This design was run with a modified .lib file in place of the original IHP SG13G2 PDK's. Gate delays, capacitances and power were changed (see the excerpt below), so these are not the results of the original IHP SG13G2. The PDK's .lef, .gds and wire RC files are unchanged.

**config.mk**
```make
export PLATFORM = ihp-sg13g2
export DESIGN_NAME = clk_reset_gen
export DESIGN_NICKNAME = d
export VERILOG_FILES = /design/src/rtl/clk_reset_gen.sv
export SDC_FILE = /design/constraint.sdc
export NUM_CORES = 1
export LEC_CHECK = 0
export BUFFER_PORTS_ARGS = -buffer_cell sg13g2_buf_2
export CAP_MARGIN = 25
export CORE_ASPECT_RATIO = 0.8
export CORE_MARGIN = 30
export CORE_UTILIZATION = 54
export CTS_BUF_LIST = sg13g2_buf_8
export DETAILED_ROUTE_END_ITERATION = 10
export LIB_FILES = /design/modified/sg13g2_stdcell_typ_1p20V_25C.lib
export PLACE_DENSITY_LB_ADDON = 0.3
export REMOVE_ABC_BUFFERS = 1
export SETUP_SLACK_MARGIN = 0.15
export SYNTH_ARGS = -nofsm -noshare
export SYNTH_HDL_FRONTEND = slang
export SYNTH_SLANG_ARGS = --single-unit
```
**constraint.sdc**
```tcl
create_clock -name CLK_16mhz -period 9.7 [get_ports CLK_16mhz]
set_clock_uncertainty 0.2 [all_clocks]
set_input_delay 0.97 -clock CLK_16mhz [delete_from_list [all_inputs] [get_ports CLK_16mhz]]
set_output_delay 0.97 -clock CLK_16mhz [all_outputs]
set_load 0.02 [all_outputs]
```
**src/rtl/clk_reset_gen.sv**
```systemverilog
// Divided-clock generator with reset sequencing, per-channel enable and single-step control.
// Each channel emits a 50% duty clock of period 2*(div_half+1) source cycles and a rise strobe.
module clk_reset_gen #(
    parameter int unsigned N_CH        = 2,
    parameter int unsigned DIV_W       = 24,
    parameter int unsigned SYNC_STAGES = 3
) (
    input  logic                   CLK_16mhz,
    input  logic                   resetn,
    input  logic [N_CH*DIV_W-1:0]  div_half,
    input  logic [N_CH-1:0]        ch_en,
    input  logic [N_CH-1:0]        step_mode,
    input  logic [N_CH-1:0]        step,
    output logic [N_CH-1:0]        clk_out,
    output logic [N_CH-1:0]        rise_stb,
    output logic                   sys_resetn,
    output logic [N_CH-1:0]        ch_resetn
);

    // One extra bit so div_half all-ones yields H = 2^DIV_W without wrapping.
    localparam int unsigned CntW = DIV_W + 1;

    typedef enum logic [1:0] {StIdle, StHigh, StLow} state_e;

    logic [SYNC_STAGES-1:0] sync_q, sync_d;
    logic [N_CH-1:0]        step_q, step_pulse;
    state_e                 state_q [N_CH];
    state_e                 state_d [N_CH];
    logic [CntW-1:0]        cnt_q   [N_CH];
    logic [CntW-1:0]        cnt_d   [N_CH];
    logic [CntW-1:0]        h_q     [N_CH];
    logic [CntW-1:0]        h_d     [N_CH];
    logic [CntW-1:0]        h_new   [N_CH];
    logic [N_CH-1:0]        clk_q, clk_d, rise_q, rise_d, crst_q, crst_d;

    always_comb begin
        sync_d = {sync_q[SYNC_STAGES-2:0], 1'b1};
    end

    assign sys_resetn = sync_q[SYNC_STAGES-1];
    assign step_pulse = step & ~step_q;

    always_comb begin
        for (int ch = 0; ch < N_CH; ch++) begin
            h_new[ch] = {1'b0, div_half[ch*DIV_W +: DIV_W]} + CntW'(1);
        end
    end

    always_comb begin
        for (int ch = 0; ch < N_CH; ch++) begin
            state_d[ch] = state_q[ch];
            cnt_d[ch]   = cnt_q[ch];
            h_d[ch]     = h_q[ch];
            clk_d[ch]   = clk_q[ch];
            rise_d[ch]  = 1'b0;
            crst_d[ch]  = crst_q[ch];
            if (!sys_resetn) begin
                state_d[ch] = StIdle;
                cnt_d[ch]   = '0;
                clk_d[ch]   = 1'b0;
            end else begin
                case (state_q[ch])
                    StIdle: begin
                        if (ch_en[ch] && (!step_mode[ch] || step_pulse[ch])) begin
                            state_d[ch] = StHigh;
                            h_d[ch]     = h_new[ch];
                            cnt_d[ch]   = '0;
                            clk_d[ch]   = 1'b1;
                            rise_d[ch]  = 1'b1;
                        end
                    end
                    StHigh: begin
                        if (cnt_q[ch] == h_q[ch] - CntW'(1)) begin
                            state_d[ch] = StLow;
                            cnt_d[ch]   = '0;
                            clk_d[ch]   = 1'b0;
                            crst_d[ch]  = 1'b1;
                        end else begin
                            cnt_d[ch] = cnt_q[ch] + CntW'(1);
                        end
                    end
                    StLow: begin
                        if (cnt_q[ch] == h_q[ch] - CntW'(1)) begin
                            cnt_d[ch] = '0;
                            // Enable/step-mode changes only take effect at a period boundary.
                            if (ch_en[ch] && !step_mode[ch]) begin
                                state_d[ch] = StHigh;
                                h_d[ch]     = h_new[ch];
                                clk_d[ch]   = 1'b1;
                                rise_d[ch]  = 1'b1;
                            end else begin
                                state_d[ch] = StIdle;
                                clk_d[ch]   = 1'b0;
                            end
                        end else begin
                            cnt_d[ch] = cnt_q[ch] + CntW'(1);
                        end
                    end
                    default: begin
                        state_d[ch] = StIdle;
                        cnt_d[ch]   = '0;
                        clk_d[ch]   = 1'b0;
                    end
                endcase
            end
        end
    end

    always_ff @(posedge CLK_16mhz or negedge resetn) begin
        if (!resetn) begin
            sync_q <= '0;
            step_q <= '0;
            clk_q  <= '0;
            rise_q <= '0;
            crst_q <= '0;
            for (int ch = 0; ch < N_CH; ch++) begin
                state_q[ch] <= StIdle;
                cnt_q[ch]   <= '0;
                h_q[ch]     <= '0;
            end
        end else begin
            sync_q <= sync_d;
            step_q <= step;
            clk_q  <= clk_d;
            rise_q <= rise_d;
            crst_q <= crst_d;
            for (int ch = 0; ch < N_CH; ch++) begin
                state_q[ch] <= state_d[ch];
                cnt_q[ch]   <= cnt_d[ch];
                h_q[ch]     <= h_d[ch];
            end
        end
    end

    assign clk_out   = clk_q;
    assign rise_stb  = rise_q;
    assign ch_resetn = crst_q;

endmodule

```
**ihp-sg13g2_excerpts/config.mk**
```make
# From ihp-sg13g2/config.mk (excerpt)
# The design's config.mk overrides what is set with ?=.
export DONT_USE_CELLS += \
sg13g2_lgcp_1 \
sg13g2_sighold \
sg13g2_slgcp_1 \
sg13g2_dfrbp_2
export IO_PLACER_V ?= Metal2
export IO_PLACER_H ?= Metal3
export CORE_MARGIN ?= 17.5
export PLACE_DENSITY ?= 0.65
export MIN_ROUTING_LAYER    ?= Metal2
export MAX_ROUTING_LAYER    ?= Metal5
```
**ihp-sg13g2_excerpts/tech.lef**
```lef
# From ihp-sg13g2/lef/sg13g2_tech.lef (excerpt)
LAYER Metal1
  TYPE ROUTING ;
  DIRECTION HORIZONTAL ;
  PITCH 0.42 ;
  WIDTH 0.16 ;
END Metal1
LAYER Metal2
  TYPE ROUTING ;
  DIRECTION VERTICAL ;
  PITCH 0.48 ;
  WIDTH 0.20 ;
END Metal2
LAYER Metal3
  TYPE ROUTING ;
  DIRECTION HORIZONTAL ;
  PITCH 0.42 ;
  WIDTH 0.20 ;
END Metal3
LAYER Metal4
  TYPE ROUTING ;
  DIRECTION VERTICAL ;
  PITCH 0.48 ;
  WIDTH 0.20 ;
END Metal4
LAYER Metal5
  TYPE ROUTING ;
  DIRECTION HORIZONTAL ;
  PITCH 0.42 ;
  WIDTH 0.20 ;
END Metal5
# From ihp-sg13g2/lef/sg13g2_stdcell.lef (excerpt)
SITE CoreSite
  CLASS CORE ;
  SIZE 0.48 BY 3.78 ;
END CoreSite
```
**ihp-sg13g2_excerpts/setRC.tcl**
```tcl
# From ihp-sg13g2/setRC.tcl (excerpt)
# Resistance in kohm and capacitance in pF, per um of wire. Final timing uses extracted values instead.
set_layer_rc -layer Metal2 -resistance 2.53519E-03 -capacitance 1.69121E-04
set_layer_rc -layer Metal3 -resistance 1.54329E-03 -capacitance 1.82832E-04
set_layer_rc -layer Metal4 -resistance 6.31424E-04 -capacitance 1.66454E-04
set_layer_rc -layer Metal5 -resistance 6.84051E-04 -capacitance 8.57431E-05
set_wire_rc -signal -resistance 2.07259E-03 -capacitance 1.73072E-04
set_wire_rc -clock -resistance 2.48603E-03 -capacitance 1.44812E-04
```
**ihp-sg13g2_excerpts/modified/cells.lib**
```liberty
/* modified .lib (not the original values) */
/* Excerpt of the modified library that the flow read. It holds, for a selection of cell families,
   the type with the most instances after synthesis (run 1). Some cells of the worst setup path
   after layout (run 1) are included. Some of that path's arcs have their delay table, with only the
   index points near the path's slews and loads. Where several tables fit an arc's edges, the
   slowest sets its delay; tables that set no delay on this path are left out. The other tables are
   samples, cut to their first index points. Other cells, attributes and tables are omitted. */
/* /design/modified/sg13g2_stdcell_typ_1p20V_25C.lib (modified) */
library (sg13g2_stdcell_typ_1p20V_25C) {
  delay_model : table_lookup;
  capacitive_load_unit (1,pf);
  leakage_power_unit : "1pW";
  time_unit : "1ns";
  voltage_unit : "1V";
  input_threshold_pct_fall : 50;
  input_threshold_pct_rise : 50;
  nom_voltage : 1.2;
  output_threshold_pct_fall : 50;
  output_threshold_pct_rise : 50;
  slew_lower_threshold_pct_fall : 20;
  slew_lower_threshold_pct_rise : 20;
  slew_upper_threshold_pct_fall : 80;
  slew_upper_threshold_pct_rise : 80;
  power_lut_template (POWER_7x7ds1) {
    variable_1 : input_transition_time;
    variable_2 : total_output_net_capacitance;
  }
  lu_table_template (TIMING_DELAY_7x7ds1) {
    variable_1 : input_net_transition;
    variable_2 : total_output_net_capacitance;
  }
  power_lut_template (passive_POWER_7x1ds1) {
    variable_1 : input_transition_time;
  }
  cell (sg13g2_a21oi_1) {
    area : 9.072;
    cell_leakage_power : 148.82;
    pin (Y) {
      direction : "output";
      function : "!((A1*A2)+B1)";
    }
    pin (A1) {
      direction : "input";
      capacitance : 0.0029235;
    }
    pin (A2) {
      direction : "input";
      capacitance : 0.00295801;
    }
    pin (B1) {
      direction : "input";
      capacitance : 0.00279194;
    }
  }
  cell (sg13g2_a221oi_1) {
    area : 14.5152;
    pin (Y) {
      direction : "output";
      function : "!((A1*A2)+(B1*B2)+C1)";
      timing () {
        related_pin : "B1";
        timing_sense : negative_unate;
        timing_type : combinational;
        when : "(A1 * !A2 * B2 * !C1)";
        cell_rise (TIMING_DELAY_7x7ds1) {
          index_1 ("0.0186, 0.0966");
          index_2 ("0.001, 0.0234");
          values ( \
            "0.146971, 0.456197", \
            "0.188042, 0.501963" \
          );
        }
      }
    }
    pin (A1) {
      direction : "input";
      capacitance : 0.00287755;
    }
    pin (A2) {
      direction : "input";
      capacitance : 0.0029124;
    }
    pin (B1) {
      direction : "input";
      capacitance : 0.00283679;
    }
    pin (B2) {
      direction : "input";
      capacitance : 0.00292997;
    }
    pin (C1) {
      direction : "input";
      capacitance : 0.00277022;
    }
  }
  cell (sg13g2_and4_1) {
    area : 14.5152;
    cell_leakage_power : 290.146;
    pin (X) {
      direction : "output";
      function : "(A*B*C*D)";
    }
    pin (A) {
      direction : "input";
      capacitance : 0.00236977;
    }
    pin (B) {
      direction : "input";
      capacitance : 0.00249579;
    }
    pin (C) {
      direction : "input";
      capacitance : 0.00249119;
    }
    pin (D) {
      direction : "input";
      capacitance : 0.00249915;
    }
  }
  cell (sg13g2_and4_2) {
    area : 16.3296;
    pin (X) {
      direction : "output";
      function : "(A*B*C*D)";
      timing () {
        related_pin : "D";
        timing_sense : positive_unate;
        timing_type : combinational;
        cell_rise (TIMING_DELAY_7x7ds1) {
          index_1 ("0.174, 0.3294");
          index_2 ("0.001, 0.0468, 0.078");
          values ( \
            "0.368947, 0.538157, 0.618687", \
            "0.427286, 0.600829, 0.682133" \
          );
        }
      }
    }
    pin (A) {
      direction : "input";
      capacitance : 0.00237367;
    }
    pin (B) {
      direction : "input";
      capacitance : 0.00249258;
    }
    pin (C) {
      direction : "input";
      capacitance : 0.00249039;
    }
    pin (D) {
      direction : "input";
      capacitance : 0.0024971;
    }
  }
  cell (sg13g2_buf_1) {
    area : 7.2576;
    cell_leakage_power : 142.309;
    pin (X) {
      direction : "output";
      function : "A";
      timing () {
        related_pin : "A";
        timing_sense : positive_unate;
        timing_type : combinational;
        cell_rise (TIMING_DELAY_7x7ds1) {
          index_1 ("0.174, 0.3294, 0.6408");
          index_2 ("0.0234, 0.039, 0.0648, 0.108");
          values ( \
            "0.245922, 0.308654, 0.412242, 0.585291", \
            "0.291894, 0.354508, 0.457628, 0.630474", \
            "0.358572, 0.420648, 0.523637, 0.695841" \
          );
        }
      }
    }
    pin (A) {
      direction : "input";
      capacitance : 0.00192388;
    }
  }
  cell (sg13g2_dfrbpq_1) {
    area : 48.9888;
    cell_leakage_power : 1199.71;
    pin (Q) {
      direction : "output";
      function : "IQ";
      timing () {
        related_pin : "CLK";
        timing_sense : non_unate;
        timing_type : rising_edge;
        cell_fall (TIMING_DELAY_7x7ds1) {
          index_1 ("0.0186, 0.0966");
          index_2 ("0.0234, 0.039");
          values ( \
            "0.357592, 0.41678", \
            "0.422119, 0.481541" \
          );
        }
      }
    }
    pin (CLK) {
      direction : "input";
      capacitance : 0.00235423;
      internal_power () {
        rise_power (passive_POWER_7x1ds1) {
          index_1 ("0.0186, 0.0966, 0.174");
          values ( \
            "0.00695948, 0.00671611, 0.00673275" \
          );
        }
      }
    }
    pin (D) {
      direction : "input";
      capacitance : 0.00120668;
    }
    pin (RESET_B) {
      direction : "input";
      capacitance : 0.00432366;
    }
    ff (IQ,IQN) {
      clear : "RESET_B'";
      clocked_on : "CLK";
      next_state : "D";
    }
  }
  cell (sg13g2_inv_1) {
    area : 5.4432;
    cell_leakage_power : 129.157;
    pin (Y) {
      direction : "output";
      function : "!(A)";
      timing () {
        related_pin : "A";
        timing_sense : negative_unate;
        timing_type : combinational;
        cell_rise (TIMING_DELAY_7x7ds1) {
          index_1 ("0.0186, 0.0966");
          index_2 ("0.001, 0.0234, 0.039");
          values ( \
            "0.0283793, 0.117158, 0.176829", \
            "0.0549701, 0.175783, 0.237832" \
          );
        }
      }
    }
    pin (A) {
      direction : "input";
      capacitance : 0.00252336;
    }
  }
  cell (sg13g2_mux2_1) {
    area : 18.144;
    cell_leakage_power : 539.482;
    pin (X) {
      direction : "output";
      function : "(!S*A0)+(S*A1)";
      internal_power () {
        related_pin : "S";
        rise_power (POWER_7x7ds1) {
          index_1 ("0.0186, 0.0966");
          index_2 ("0.001, 0.0234");
          values ( \
            "0.00753372, 0.00784962", \
            "0.00745791, 0.00775779" \
          );
        }
      }
    }
    pin (A0) {
      direction : "input";
      capacitance : 0.00208541;
    }
    pin (A1) {
      direction : "input";
      capacitance : 0.00216346;
    }
    pin (S) {
      direction : "input";
      capacitance : 0.00378773;
    }
  }
  cell (sg13g2_mux2_2) {
    area : 19.9584;
    pin (X) {
      direction : "output";
      function : "(!S*A0)+(S*A1)";
      timing () {
        related_pin : "S";
        timing_sense : negative_unate;
        timing_type : combinational;
        when : "(A0 * !A1)";
        cell_fall (TIMING_DELAY_7x7ds1) {
          index_1 ("0.174, 0.3294, 0.6408");
          index_2 ("0.001, 0.0468");
          values ( \
            "0.240379, 0.328469", \
            "0.274698, 0.362739", \
            "0.324789, 0.412664" \
          );
        }
      }
    }
    pin (A0) {
      direction : "input";
      capacitance : 0.00207906;
    }
    pin (A1) {
      direction : "input";
      capacitance : 0.00215645;
    }
    pin (S) {
      direction : "input";
      capacitance : 0.00378164;
    }
  }
  cell (sg13g2_nand3_1) {
    area : 9.072;
    cell_leakage_power : 151.702;
    pin (Y) {
      direction : "output";
      function : "!(A*B*C)";
    }
    pin (A) {
      direction : "input";
      capacitance : 0.00227502;
    }
    pin (B) {
      direction : "input";
      capacitance : 0.0023775;
    }
    pin (C) {
      direction : "input";
      capacitance : 0.00235354;
    }
  }
  cell (sg13g2_nand4_1) {
    area : 10.8864;
    pin (Y) {
      direction : "output";
      function : "!(A*B*C*D)";
      timing () {
        related_pin : "A";
        timing_sense : negative_unate;
        timing_type : combinational;
        cell_fall (TIMING_DELAY_7x7ds1) {
          index_1 ("0.174, 0.3294, 0.6408");
          index_2 ("0.0234, 0.039, 0.0648");
          values ( \
            "0.442008, 0.622665, 0.918809", \
            "0.529723, 0.719368, 1.01844", \
            "0.669214, 0.887337, 1.21141" \
          );
        }
      }
    }
    pin (A) {
      direction : "input";
      capacitance : 0.00226811;
    }
    pin (B) {
      direction : "input";
      capacitance : 0.00237817;
    }
    pin (C) {
      direction : "input";
      capacitance : 0.00239297;
    }
    pin (D) {
      direction : "input";
      capacitance : 0.00236948;
    }
  }
  cell (sg13g2_nor2_1) {
    area : 7.2576;
    cell_leakage_power : 127.702;
    pin (Y) {
      direction : "output";
      function : "!(A+B)";
    }
    pin (A) {
      direction : "input";
      capacitance : 0.00261498;
    }
    pin (B) {
      direction : "input";
      capacitance : 0.00251039;
    }
  }
  cell (sg13g2_nor4_2) {
    area : 21.7728;
    pin (Y) {
      direction : "output";
      function : "!(A+B+C+D)";
      timing () {
        related_pin : "B";
        timing_sense : negative_unate;
        timing_type : combinational;
        cell_rise (TIMING_DELAY_7x7ds1) {
          index_1 ("0.0966, 0.174");
          index_2 ("0.001, 0.0468, 0.078");
          values ( \
            "0.187116, 0.579229, 0.841763", \
            "0.210563, 0.609382, 0.872471" \
          );
        }
      }
    }
    pin (A) {
      direction : "input";
      capacitance : 0.00495264;
    }
    pin (B) {
      direction : "input";
      capacitance : 0.00491676;
    }
    pin (C) {
      direction : "input";
      capacitance : 0.00487797;
    }
    pin (D) {
      direction : "input";
      capacitance : 0.00475921;
    }
  }
  cell (sg13g2_o21ai_1) {
    area : 9.072;
    cell_leakage_power : 167.165;
    pin (Y) {
      direction : "output";
      function : "!((A1+A2)*B1)";
      timing () {
        related_pin : "A1";
        timing_sense : negative_unate;
        timing_type : combinational;
        cell_rise (TIMING_DELAY_7x7ds1) {
          index_1 ("0.0186, 0.0966");
          index_2 ("0.001, 0.0234");
          values ( \
            "0.0922413, 0.308605", \
            "0.131581, 0.353324" \
          );
        }
      }
    }
    pin (A1) {
      direction : "input";
      capacitance : 0.00364127;
    }
    pin (A2) {
      direction : "input";
      capacitance : 0.00360785;
    }
    pin (B1) {
      direction : "input";
      capacitance : 0.0034664;
    }
  }
  cell (sg13g2_or3_1) {
    area : 12.7008;
    cell_leakage_power : 220.681;
    pin (X) {
      direction : "output";
      function : "(A+B+C)";
    }
    pin (A) {
      direction : "input";
      capacitance : 0.00210133;
    }
    pin (B) {
      direction : "input";
      capacitance : 0.00204738;
    }
    pin (C) {
      direction : "input";
      capacitance : 0.00194649;
    }
  }
  cell (sg13g2_or4_1) {
    area : 14.5152;
    pin (X) {
      direction : "output";
      function : "(A+B+C+D)";
      timing () {
        related_pin : "A";
        timing_sense : positive_unate;
        timing_type : combinational;
        cell_fall (TIMING_DELAY_7x7ds1) {
          index_1 ("0.3294, 0.6408, 1.263");
          index_2 ("0.001, 0.0234, 0.039");
          values ( \
            "0.355619, 0.478542, 0.536291", \
            "0.408087, 0.537604, 0.597365", \
            "0.469285, 0.614252, 0.677666" \
          );
        }
      }
    }
    pin (A) {
      direction : "input";
      capacitance : 0.00209616;
    }
    pin (B) {
      direction : "input";
      capacitance : 0.00202269;
    }
    pin (C) {
      direction : "input";
      capacitance : 0.00199616;
    }
    pin (D) {
      direction : "input";
      capacitance : 0.00192965;
    }
  }
  cell (sg13g2_tiehi) {
    area : 7.2576;
    cell_leakage_power : 77.8086;
    pin (L_HI) {
      direction : "output";
      function : "1";
    }
  }
  cell (sg13g2_xnor2_1) {
    area : 14.5152;
    cell_leakage_power : 483.022;
    pin (Y) {
      direction : "output";
      function : "!(A^B)";
      timing () {
        related_pin : "A";
        timing_sense : non_unate;
        timing_type : combinational;
        cell_rise (TIMING_DELAY_7x7ds1) {
          index_1 ("0.0186, 0.0966");
          index_2 ("0.001, 0.0234");
          values ( \
            "0.0707149, 0.24234", \
            "0.106519, 0.284158" \
          );
        }
      }
      internal_power () {
        related_pin : "B";
        rise_power (POWER_7x7ds1) {
          index_1 ("0.0186, 0.0966");
          index_2 ("0.001, 0.0234, 0.039");
          values ( \
            "0.00763647, 0.00760474, 0.00743148", \
            "0.00731277, 0.00746412, 0.00742734" \
          );
        }
      }
    }
    pin (A) {
      direction : "input";
      capacitance : 0.00455365;
    }
    pin (B) {
      direction : "input";
      capacitance : 0.00412153;
    }
  }
}
```
(results with the modified .lib)
* The excerpt's cells in the synthesized netlist (run 1)
Instances and area:
- dfrbpq_1 | number 113, area 5535.7 um^2
- xnor2_1 | number 79, area 1146.7 um^2
- nor2_1 | number 67, area 486.3 um^2
- mux2_1 | number 58, area 1052.4 um^2
- nand3_1 | number 52, area 471.7 um^2
- buf_1 | number 47, area 341.1 um^2
- inv_1 | number 45, area 244.9 um^2
- nand4_1 | number 32, area 348.4 um^2
- a21oi_1 | number 15, area 136.1 um^2
- and4_1 | number 13, area 188.7 um^2
- or3_1 | number 11, area 139.7 um^2
- or4_1 | number 10, area 145.2 um^2
- mux2_2 | number 9, area 179.6 um^2
- o21ai_1 | number 9, area 81.6 um^2
- a221oi_1 | number 7, area 101.6 um^2
- nor4_2 | number 4, area 87.1 um^2
- and4_2 | number 1, area 16.3 um^2
- tiehi | number 1, area 7.3 um^2
- types not in the excerpt (18) | number 271, area 2980.8 um^2
- all cells | number 844, area 13691.2 um^2

* Worst setup path after layout (run 1), arc by arc
Loads are pin plus wire capacitance. Wire resistance can move a delay away from a plain table lookup.
Start of the path: path kind register to register, clock arrival at the launching flip-flop 0.4358 ns
Arcs:
- dfrbpq_1 | timing arc CLK->Q, transitions rise->fall, input wire delay 0.0000 ns, input transition 0.0330 ns, load 0.0245 pF, cell delay 0.3735 ns
- nor4_2 | timing arc B->Y, transitions fall->rise, input wire delay 0.0001 ns, input transition 0.1382 ns, load 0.0194 pF, cell delay 0.3588 ns
- and4_2 | timing arc D->X, transitions rise->rise, input wire delay 0.0005 ns, input transition 0.3146 ns, load 0.0259 pF, cell delay 0.5156 ns
- nand3_1 | timing arc B->Y, transitions rise->fall, input wire delay 0.0005 ns, input transition 0.1491 ns, load 0.0202 pF, cell delay 0.3245 ns
- or4_1 | timing arc A->X, transitions fall->fall, input wire delay 0.0002 ns, input transition 0.3681 ns, load 0.0045 pF, cell delay 0.3815 ns
- a221oi_1 | timing arc B1->Y, transitions fall->rise, input wire delay 0.0000 ns, input transition 0.0669 ns, load 0.0081 pF, cell delay 0.2711 ns
- nand4_1 | timing arc A->Y, transitions rise->fall, input wire delay 0.0001 ns, input transition 0.2628 ns, load 0.0388 pF, cell delay 0.6756 ns
- a21oi_2 | timing arc A2->Y, transitions fall->rise, input wire delay 0.0007 ns, input transition 0.6630 ns, load 0.0332 pF, cell delay 0.4731 ns
- buf_1 | timing arc A->X, transitions rise->rise, input wire delay 0.0007 ns, input transition 0.3696 ns, load 0.0474 pF, cell delay 0.3962 ns
- buf_1 | timing arc A->X, transitions rise->rise, input wire delay 0.0010 ns, input transition 0.2864 ns, load 0.0346 pF, cell delay 0.3237 ns
- buf_1 | timing arc A->X, transitions rise->rise, input wire delay 0.0006 ns, input transition 0.2122 ns, load 0.0405 pF, cell delay 0.3254 ns
- mux2_2 | timing arc S->X, transitions rise->fall, input wire delay 0.0008 ns, input transition 0.2456 ns, load 0.0015 pF, cell delay 0.2572 ns
At the end point: arrival 5.1172 ns, required time 9.7352 ns, setup slack 4.6180 ns

(results with the modified .lib)
==> results of run 1 <==
-- worst paths after layout --
path / end / startpoint
setup / recovery: h_q[24] / h_q[1]
max in group asynchronous: cnt_q[42] / resetn
setup reg to reg: h_q[24] / h_q[1]
hold / removal: sync_q[1] / sync_q[0]
min in group asynchronous: h_q[39] / resetn
hold reg to reg: sync_q[1] / sync_q[0]
-- cell usage after synthesis, types with 11 or more instances --
cell type,count,area [µm²]
xor2_1,41,595
dfrbpq_1,113,5540
and2_1,12,109
xnor2_1,79,1150
and4_1,13,189
nand3_1,52,472
buf_2,15,136
inv_1,45,245
nand2_1,38,276
nor2b_1,17,154
mux2_1,58,1050
nand4_1,32,348
a21oi_1,15,136
nor3_1,46,417
nor4_1,27,294
nand3b_1,14,178
nand2b_1,17,154
or3_1,11,140
buf_1,47,341
nor2_1,67,486
-- state kept, by name (all words and copies together), names as in the netlist --
name       flops
ch_resetn      2
cnt_q         50
h_q           50
rise_stb       2
state_q        4
step_q         2
sync_q         3
-- critical path, delay by kind of cell, from the launching register on --
family,cells,cell delay [ps]
compound gates,2,740
buf+inv,3,1050
flops,1,370
mux,1,260
simple gates,5,2260
-- kinds of logic (layout without fill, tap and decap cells) --
group                  after synthesis  count (layout)  share of synthesized area [%]
multiplexers                        67              67                           9.00
flip-flops                         113             113                           40.4
XOR/XNOR                           120             120                           12.7
other                                1               1                         0.0530
buffers and inverters              122             211                           7.65
AO/OA/AOI/OAI                       44              44                           3.48
AND/OR/NAND/NOR                    377             377                           26.7
-- area by class of cell --
| cell class | instances | area (µm²) |
|---|---|---|
| fill | 1250 | 9860 |
| sequential | 113 | 5540 |
| inverter | 45 | 245 |
| multi-input combinational | 608 | 7100 |
| clock inverter | 15 | 81.6 |
| tie | 1 | 7.26 |
| clock buffer | 49 | 1160 |
| timing repair buffer | 102 | 853 |
-- cell usage in the layout, fill, tap and decap left out --
cell type  netlist  final
or2_1            6      6
nand4_1         32     32
or3_1           11     11
buf_1           47     40
and4_2           1      1
xnor2_1         79     79
nand3b_1        14     14
a22oi_1          6      6
a21oi_2          2      2
nand2_1         38     38
nor3_2           1      1
inv_1           45     60
mux2_1          58     58
nor4_1          27     27
and3_1           9      9
nor2_1          67     67
xor2_1          41     41
a221oi_1         7      7
and2_1          12     12
or4_1           10     10
mux2_2           9      9
dfrbpq_1       113    113
nor4_2           4      4
nor2b_1         17     17
nand2b_1        17     17
a21oi_1         15     15
o21ai_1          9      9
nor3_1          46     46
buf_2           15     62
a21o_1           5      5
tiehi            1      1
buf_8            5     49
nand3_1         52     52
and4_1          13     13
-- through the flow --
stage / cell area [µm²] / util [%] / worst slack [ps] / cells / total power (W)
floorplan: 12900 / - / 5770 / 767 / 0.000572
global placement: 13700 / 55.3 / 5040 / 869 / 0.000614
detailed placement: 13700 / 55.3 / 4710 / 869 / 0.000627
CTS: 15000 / 60.3 / 4630 / 933 / 0.00103
global route: 15000 / 60.3 / 4170 / 933 / 0.00108
finish: 15000 / 60.3 / 4620 / 933 / 0.00103
-- power by group --
group	switching [W]	internal, W
clock network	0.000153	0.000247
logic	0.0000731	0.0000738
registers	0.0000412	0.000437
total	0.000267	0.000758
-- routing by layer --
layer   track usage, %  up-vias  routed length (µm)  share of wire, %
Metal2            17.0     2798               13200                54
Metal3            10.6      155               10700                43
Metal5               0        -                   0                 0
Metal1               -     3164                   -                 -
Metal4         0.00891        0                 714               2.9
==> metrics.md, run 1 <==
| Metric | Value |
|---|---|
| Status | `complete, but fails checks` |
| Failing checks | `max-fanout violations` |
| Leakage Power | `1060 nW` |
| R2R cell count | `11` |
| Worst-Skew Late Latency | `440 ps` |
| Wire length per cell | `about 26 µm` |
| RSZ-0062 raised after global routing | `no` |
| Detailed Place HPWL | `18,900 µm` |
| Maximum clock insertion buffer count | `3` |
| Vias in the first global route | `a little over 6,000` |
| Relative slew slack | `69.5%` |
| CP arrival | `5120 ps` |
| WS Path Type | `flip-flop to flip-flop` |
| Area delta synth->final | `9.41%` |
| Antenna-violating nets left | `0` |
| CTS tree | `built` |
| Antenna violations before repair | `0` |
| #FFs+latches synth | `113` |
| Worst path required time | `9740 ps` |
| Initial Util | `between 50% and 60%` |
| Netlist Area Pre-Place | `between 10,000 and 15,000 µm²` |
| Vias | `6,117` |
| GRT Util Overall | `6.72%` |
| Clock sink total | `113` |
| CTS Hold Bufs | `0` |
| Total gr overflow | `0` |
| Startpoint Class | `flip-flop` |
| Count of pins over their slew limit | `0` |
| Synth Instances | `844` |
| Slew @ Worst Pin | `764 ps` |
| Yosys warns | `1` |
| Worst vdd ir | `1.31 mV` |
| H-tree lvl count | `5` |
| Vias per cell | `6.56` |
| Total negative slack | `0 ps` |
| Nets | `976` |
| Remaining DRCs | `0` |
| Initial DRT Pass Iterations | `4` |
| Max stage delay on crit path | `~700 ps` |
| Maxcap violations | `0` |
| Cts bufs inserted | `49` |
| Main synth FF type | `dfrbpq_1` |
| Post-CTS setup buffer count | `0` |
| Worst Path Max Fanout | `8` |
| Worst-path cell chain | `nor4_2 -> and4_2 -> nand3_1 -> or4_1 -> a221oi_1 -> nand4_1 -> a21oi_2 -> buf_1 -> buf_1 -> buf_1 -> mux2_2` |
| Max-fanout violation count | `1` |
| Cell variety after synth | `36` |
| First-pass GRT wire length | `~39,000 µm` |
| GP Congestion | `0.515` |
| Post-route clock period utilization | `52.4%` |
| FF-to-FF setup slack | `4620 ps` |
| Clock edge transition at the registers on the reported setup and hold paths | `roughly 30 ps` |
| Die Area | `48,200 µm²` |
| Tap cell count | `0` |
| Worst hold path cell count | `0` |
| Crit. End Element | `flip-flop` |
| Core footprint | `24,800 µm²` |
| Sequential area share after synthesis | `between 40% and 50%` |
| I/O Buffers | `62` |
| Layout cell share with drive strength beyond 1 | `13.7%` |
| Root buffer cell | `buf_8` |
| CTS resizes | `0` |
| Post-Route WL | `24,600 µm` |
| Crit path top cell by count | `buf_1` |
| Post-route minimum period | `5080 ps` |
| FMAX | `just under 0.2 GHz` |
| Row count | `37` |
| Pin count of the biggest net entering global routing | `17` |
| Syn Area/Cell | `about 16 µm²` |
| Min-delay worst type | `flip-flop to flip-flop` |
| # setup viols final | `0` |
| Hold Slack | `139 ps` |
| PwrDens | `68.5 nW/µm²` |
| DRT iter0 DRCs | `311` |
| Die W | `about 240 µm` |
| Slowest-stage cell, CP | `nand4_1` |
| IO Count | `63` |
| Final Hold Fails | `0` |
| Die height | `202 µm` |
| Number of diodes | `0` |
No activity file was read; power rests on OpenSTA's default activity.
==> inputs of run 2 (changes only) <==
--- a/config.mk
+++ b/config.mk
@@ -5,6 +5,7 @@
 export SDC_FILE = /design/constraint.sdc
 export NUM_CORES = 1
 export LEC_CHECK = 0
+export ABC_AREA = 1
 export BUFFER_PORTS_ARGS = -buffer_cell sg13g2_buf_2
 export CAP_MARGIN = 25
 export CORE_ASPECT_RATIO = 0.8
==> constraint.sdc (replaced) <==
create_clock -name CLK_16mhz -period 5.1 [get_ports CLK_16mhz]
set_clock_uncertainty 0.2 [all_clocks]
set_input_delay 0.51 -clock CLK_16mhz [delete_from_list [all_inputs] [get_ports CLK_16mhz]]
set_output_delay 0.51 -clock CLK_16mhz [all_outputs]
set_load 0.02 [all_outputs]
(results with the modified .lib)
==> run 2 against run 1 <==
Effect of this change:
- the run still ends with max-fanout violations unresolved
- count of clock-buffer cells in the layout unchanged
- setup slack worse by 4100 ps
- combinational power rose to 3.7 times the previous value
- worst hold slack worse by 6.3 ps
- critical endpoint is now h_q[6]
- largest power group unchanged
- highest routed layer unchanged
==> metrics.md, run 2 <==
| Metric | Value |
|---|---|
| Beginning of the critical path | `h_q[0]` |
| Largest registers | `cnt_q: 50 flops, h_q: 50 flops, state_q: 4 flops` |
| Worst Path Max Fanout | `8 (unchanged)` |
| Core footprint | `23,600 µm² (-4.8%)` |
| Register area | `5540 µm² (unchanged)` |
| Root buffer cell | `buf_8` |
| Total gr overflow | `0 (unchanged)` |
| Total power | `0.00235 W (+130%)` |
| Worst-Skew Late Latency | `440 ps (about the same)` |
| Fillers | `1,239 (-0.88%)` |
| Post-synth top cells | `nand2_1, xnor2_1, dfrbpq_1` |
| Clock sink total | `113 (unchanged)` |
| #FFs+latches synth | `113 (unchanged)` |
| Yosys warns | `1 (unchanged)` |
| Vias per cell | `5.43 (-17%)` |
| Initial Util | `55.4% (+0.27 points)` |
| Remaining DRCs | `0 (unchanged)` |
| Worst R2R Start | `h_q[0]` |
| Final Hold Fails | `0 (unchanged)` |
| Area post-placement | `13,700 µm² (-0.55%)` |
| Pin count of the biggest net entering global routing | `17 (unchanged)` |
| Cts bufs inserted | `49 (unchanged)` |
| Row count | `36 (-2.7%)` |
| Post-Route WL | `21,400 µm (-13%)` |
| Most common cell in the netlist | `nand2_1` |
| Cell variety after synth | `30 (-17%)` |
| Total negative slack | `0 ps (unchanged)` |
| # setup viols final | `0 (unchanged)` |
| Area delta synth->final | `15.4%` |
| Failing checks | `max-fanout violations` |
| WS Path Type | `flip-flop to flip-flop` |
| Antenna violations before repair | `0 (unchanged)` |
| Die height | `199 µm (-1.5%)` |
| Share of the synthesized area in the top cell type | `42.3% (+1.8 points)` |
| Syn Area/Cell | `14.8 µm² (-8.6%)` |
| Wire length per cell | `20.3 µm (-23%)` |
| Area contributors post-synth | `dfrbpq_1, xnor2_1, nand2_1, nand3_1, a21oi_1` |
| FF-to-FF End | `h_q[6]` |
| Min-delay worst type | `flip-flop to flip-flop` |
| Antenna-violating nets left | `0 (unchanged)` |
| Setup crit end | `h_q[6]` |
| Sequential area share after synthesis | `42.3% (+1.8 points)` |
| Main synth FF type | `dfrbpq_1` |
| IO Count | `63 (unchanged)` |
| DRT iter0 DRCs | `225 (-28%)` |
| Initial DRT Pass Iterations | `6 (+2)` |
| CTS tree | `built` |
| Layout cell share with drive strength beyond 1 | `18.0% (+4.3 points)` |
| Die Area | `46,700 µm² (-3.2%)` |
| Area of the multi-input gates | `6700 µm² (-5.7%)` |
| RSZ-0062 raised after global routing | `no` |
| PwrDens | `155 nW/µm² (+130%)` |
| I/O Buffers | `62 (unchanged)` |
| Detailed Place HPWL | `16,500 µm (-13%)` |
| Die W | `234 µm (-1.6%)` |
| Leakage Power | `933 nW (-12%)` |
| Design Area, Final | `15,100 µm² (+0.88%)` |
| GRT Util Overall | `6.31% (-0.41 points)` |
| Synth Instances | `883 (+4.6%)` |
| Nets | `1,097 (+12%)` |
| FF-to-FF setup slack | `500 ps (-4120 ps)` |
| Hold Slack | `133 ps (-6.33 ps)` |
| Relative slew slack | `70.5% (+0.96 points)` |
| Slew @ Worst Pin | `740 ps (-24.1 ps)` |
| CP arrival | `4620 ps (-500 ps)` |
| Startpoint Class | `flip-flop` |
| Tap cell count | `0 (unchanged)` |
| Maximum clock insertion buffer count | `3 (unchanged)` |
| Post-route clock period utilization | `90.2% (+38 points)` |
| First-pass GRT wire length | `35,600 µm (-9.4%)` |
| GP Congestion | `0.519 (+0.72%)` |
| FMAX | `0.217 GHz (+11%)` |
| Status | `complete, but fails checks` |
| R2R cell count | `19 (+8)` |
| Crit. End Element | `flip-flop` |
| Clock edge transition at the registers on the reported setup and hold paths | `30 ps (about the same)` |
| Final core utilization | `63.9% (+3.6 points)` |
| Worst vdd ir | `2.73 mV (+110%)` |
| Netlist Area Pre-Place | `13,100 µm² (-4.3%)` |
| Commonest non-fill, non-tap cell in the layout | `nand2_1` |
| Most frequent cells in the layout | `nand2_1, xnor2_1, dfrbpq_1` |
| Max-fanout violation count | `1 (unchanged)` |
| Post-route minimum period | `4600 ps (-483 ps)` |
| Count of pins over their slew limit | `0 (unchanged)` |
| Vias in the first global route | `6,044 (-1.7%)` |
| Worst path required time | `5120 ps (-4620 ps)` |
| Number of diodes | `0 (unchanged)` |
| Area leader, netlist | `dfrbpq_1` |
| Maxcap violations | `0 (unchanged)` |
| Vias | `5,723 (-6.4%)` |
| H-tree lvl count | `5 (unchanged)` |
run 2: kinds of logic (layout without fill, tap and decap cells):
family          after synthesis  in the layout  synth area share [%]
xor+xnor                    164            164                  18.2
buf+inv                     119            290                  6.90
compound gates               68             68                  4.77
flops                       113            113                  42.3
other cells                   1              1                0.0554
simple gates                418            418                  27.8
run 2: routing by layer:
metal	up-vias	routed length, µm	global-route usage, %
Metal1	3215	-	-
Metal2	2477	11700	15.3
Metal3	31	9640	10.5
Metal4	0	94	0
Metal5	-	0	0
run 2: how the worst min path moves through the flow:
stage | startpoint | to | depth (start not counted)
floorplan | sync_q[0] | sync_q[1] | 0
global placement | sync_q[1] | sync_q[2] | 0
detailed placement | sync_q[1] | sync_q[2] | 0
CTS | step[1] | step_q[1] | 1
global route | sync_q[1] | sync_q[2] | 0
finish | sync_q[1] | sync_q[2] | 0
run 2: worst max-delay path, cell delays in order, from the launching register on:
cell and delay [ps]:
dfrbpq_1 340, nor2_2 160, nand4_1 280, nor3_2 260, nand4_1 310, nor3_2 200
nand4_1 270, nor3_2 220, nand4_1 230, buf_2 200, nor3_2 170, xnor2_1 180
nor2_1 100, nor3_2 140, nand3_1 230, nand2_2 100, buf_1 260, buf_2 270
nand3_1 170, nand2_2 90
run 2: where the power goes:
group | switching, W | internal (W)
combinational | 0.000293 | 0.000247
clock | 0.000293 | 0.000470
sequential | 0.000113 | 0.000930
total | 0.000699 | 0.00165
run 2: repair_timing:
action                                  4_1_cts  5_1_grt
hold buffers                                  0        2
pin swaps                                     1       15
endpoints found under the setup margin        1       98
setup buffers                                 1       15
gates resized for setup                       0       16
endpoints found under the hold margin         0        2
run 2: through the flow:
| step | instances | worst slack [ps] |
|---|---|---|
| after floorplan | 848 | 619 |
| after global placement | 972 | 318 |
| after detailed placement | 972 | 157 |
| after CTS | 1037 | 254 |
| after global routing | 1054 | 18.6 |
| final | 1054 | 501 |
run 2: final cells by class:
type	count	area share [%]
Multi-Input combinational cell	650	44.3
Sequential cell	113	36.6
Timing Repair Buffer	142	7.79
Clock buffer	49	7.65
Inverter	84	3.04
Clock inverter	15	0.540
Tie cell	1	0.0480
==> inputs of run 3 (changes only) <==
--- a/config.mk
+++ b/config.mk
@@ -5,7 +5,7 @@
 export SDC_FILE = /design/constraint.sdc
 export NUM_CORES = 1
 export LEC_CHECK = 0
-export ABC_AREA = 1
+export ABC_AREA = 0
 export BUFFER_PORTS_ARGS = -buffer_cell sg13g2_buf_2
 export CAP_MARGIN = 25
 export CORE_ASPECT_RATIO = 0.8
(results with the modified .lib)
==> run 3 against run 2 <==
Effect of this change:
- the flow still finishes with violations (max-fanout violations)
- worst hold slack improved by 3.7 ps
- count of clock-buffer cells in the layout did not move
- setup slack improved by 470 ps
- first-iteration DRC count rose by 14%
- non-clock buffer count fell by 35
- flip-flop and latch count did not move
- critical path depth fell by 8
- core utilization fell by 3.4 points
- die area rose by 3.3%
- sequential power fell by 12%
- combinational power fell by 49%
- via count rose by 5.1%
==> metrics.md, run 3 (synthesis results as in run 1) <==
| Metric | Value |
|---|---|
| Status | `complete, but fails checks` |
| Failing checks | `max-fanout violations` |
| Combinational Power Share | `14.1% (-8.9 points)` |
| Wire length per cell | `26.1 µm (+28%)` |
| Die height | `202 µm (+1.6%)` |
| Final Hold Fails | `0 (unchanged)` |
| Number of diodes | `0 (unchanged)` |
| Crit. End Element | `flip-flop` |
| Vias per cell | `6.41 (+18%)` |
| Final core utilization | `60.5% (-3.4 points)` |
| GP Congestion | `0.518 (-0.21%)` |
| Maxcap violations | `0 (unchanged)` |
| DRT iter0 DRCs | `256 (+14%)` |
| Area delta synth->final | `9.81%` |
| Beginning of the critical path | `h_q[28]` |
| Worst vdd ir | `3.46 mV (+27%)` |
| First-pass GRT wire length | `39,200 µm (+9.9%)` |
| Row count | `37 (+2.8%)` |
| Sequential share of power | `46.8% (+2.4 points)` |
| IO Count | `63 (unchanged)` |
| Layout cell share with drive strength beyond 1 | `13.6% (-4.4 points)` |
| Cts bufs inserted | `49 (unchanged)` |
| Total negative slack | `0 ps (unchanged)` |
| # setup viols final | `0 (unchanged)` |
| Final Non-Filler Cells | `938 (-11%)` |
| FMAX | `0.242 GHz (+11%)` |
| Root buffer cell | `buf_8` |
| Startpoint Class | `flip-flop` |
| Antenna-violating nets left | `0 (unchanged)` |
| Core footprint | `24,800 µm² (+5.0%)` |
| Vias | `6,013 (+5.1%)` |
| RSZ-0062 raised after global routing | `no` |
| Post-route clock period utilization | `80.9% (-9.2 points)` |
| Internal power | `0.00144 W (-12%)` |
| Design Area, Final | `15,000 µm² (-0.52%)` |
| Clock sink total | `113 (unchanged)` |
| Metal4 wire len | `741 µm (+690%)` |
| Metal3 WL | `10,800 µm (+13%)` |
| Initial Util | `55.1% (-0.27 points)` |
| Worst Path Max Fanout | `8 (unchanged)` |
| I/O Buffers | `62 (unchanged)` |
| PwrDens | `130 nW/µm² (-16%)` |
| Max-fanout violation count | `1 (unchanged)` |
| Largest registers | `cnt_q: 50 flops, h_q: 50 flops, state_q: 4 flops` |
| FF-to-FF End | `cnt_q[31]` |
| Initial DRT Pass Iterations | `5 (-1)` |
| Most frequent cells in the layout | `dfrbpq_1, xnor2_1, nor2_1` |
| CTS tree | `built` |
| Psw | `0.000507 W (-28%)` |
| Setup crit end | `cnt_q[31]` |
| Sw frac | `26.0% (-3.8 points)` |
| Commonest non-fill, non-tap cell in the layout | `dfrbpq_1` |
| Inst Count DP | `872 (-10%)` |
| Tap cell count | `0 (unchanged)` |
| Leakage Power | `1050 nW (+12%)` |
| Die W | `238 µm (+1.7%)` |
| Count of pins over their slew limit | `0 (unchanged)` |
| H-tree lvl count | `5 (unchanged)` |
| Post-Route WL | `24,500 µm (+14%)` |
| Maximum clock insertion buffer count | `3 (unchanged)` |
| Relative slew slack | `73.0% (+2.5 points)` |
| Vias in the first global route | `6,189 (+2.4%)` |
| Total gr overflow | `0 (unchanged)` |
| Slew @ Worst Pin | `677 ps (-62.9 ps)` |
| Die Area | `48,200 µm² (+3.3%)` |
| GRT Util Overall | `6.75% (+0.44 points)` |
| Clock edge transition at the registers on the reported setup and hold paths | `40 ps (about the same)` |
| Pin count of the biggest net entering global routing | `17 (unchanged)` |
| WS Path Type | `flip-flop to flip-flop` |
| Total power | `0.00195 W (-17%)` |
| Metal2 WL | `12,900 µm (+10%)` |
| FF-to-FF setup slack | `970 ps (+470 ps)` |
| Detailed Place HPWL | `19,000 µm (+15%)` |
| Remaining DRCs | `0 (unchanged)` |
| Min-delay worst type | `flip-flop to flip-flop` |
| Worst-Skew Late Latency | `440 ps (about the same)` |
| Worst path required time | `5120 ps (about the same)` |
| Antenna violations before repair | `0 (unchanged)` |
| CP arrival | `4140 ps (-480 ps)` |
| R2R cell count | `11 (-8)` |
| Clock share of power | `39.1% (+6.6 points)` |
| Post-route minimum period | `4130 ps (-472 ps)` |
| Worst R2R Start | `h_q[28]` |
| Nets | `981 (-11%)` |
| CTS resizes | `0 (unchanged)` |
| Area post-placement | `13,800 µm² (+0.72%)` |
## run 3: changes by cell type in the layout (fill, tap and decap cells not counted), sizes merged, moves of 13 or more
cell,previous run,this run
a21oi,56,17
and4,0,14
buf,189,154
inv,99,60
mux2,0,67
nand2,197,38
nand3,79,52
nand3b,1,14
nand4,15,32
nor2,50,67
nor2b,37,17
nor3,23,47
nor4,5,31
xnor2,132,79
## run 3: layer usage
layer   global-route usage [%]  part of all wire (%)
Metal2                    16.9                    53
Metal5                       0                     0
Metal3                    10.7                    44
Metal4                  0.0624                   3.0
## run 3: layout make-up
class / count / area, µm²
Clock buffer: 49 / 1160
Clock inverter: 15 / 81.6
Fill cell: 1275 / 9810
Inverter: 45 / 245
Multi-Input combinational cell: 608 / 7100
Sequential cell: 113 / 5540
Tie cell: 1 / 7.26
Timing Repair Buffer: 107 / 907
## run 3: power groups by stage
stage	Combinational, W	Sequential [W]	Clock, W
global route	0.000307	0.000925	0.000818
floorplan	0.000198	0.000890	0
detailed placement	0.000272	0.000919	0
global placement	0.000258	0.000913	0
CTS	0.000274	0.000911	0.000772
finish	0.000274	0.000912	0.000763
## run 3: how the worst min path moves through the flow
| stage | from | end | slack [ps] | depth (start not counted) |
|---|---|---|---|---|
| finish | sync_q[1] | sync_q[2] | 140 | 0 |
| global route | sync_q[1] | sync_q[2] | 140 | 0 |
| CTS | sync_q[1] | sync_q[2] | 140 | 0 |
| detailed placement | sync_q[1] | sync_q[2] | 120 | 0 |
| global placement | sync_q[1] | sync_q[2] | 120 | 0 |
| floorplan | sync_q[0] | sync_q[1] | 120 | 0 |
## run 3: stage by stage
step	hold WS, ps	setup WS, ps
2_1_floorplan	118	1170
3_3_place_gp	125	1200
3_5_place_dp	120	1040
4_1_cts	137	995
5_1_grt	139	694
6_report	136	973
## run 3: critical path: stages, from the launching register on
cell	delay, ps
dfrbpq_1	390
or4_1	370
nor4_1	340
buf_1	320
mux2_1	240
a221oi_1	230
and3_1	340
nand4_1	310
o21ai_1	460
buf_1	310
buf_1	280
nor2_1	110
## run 3: what timing repair did
| item | CTS | global route |
|---|---|---|
| endpoints found under the setup margin | 0 | 0 |
| setup buffers | 0 | 0 |
| endpoints found under the hold margin | 2 | 0 |
| hold buffers | 2 | 0 |
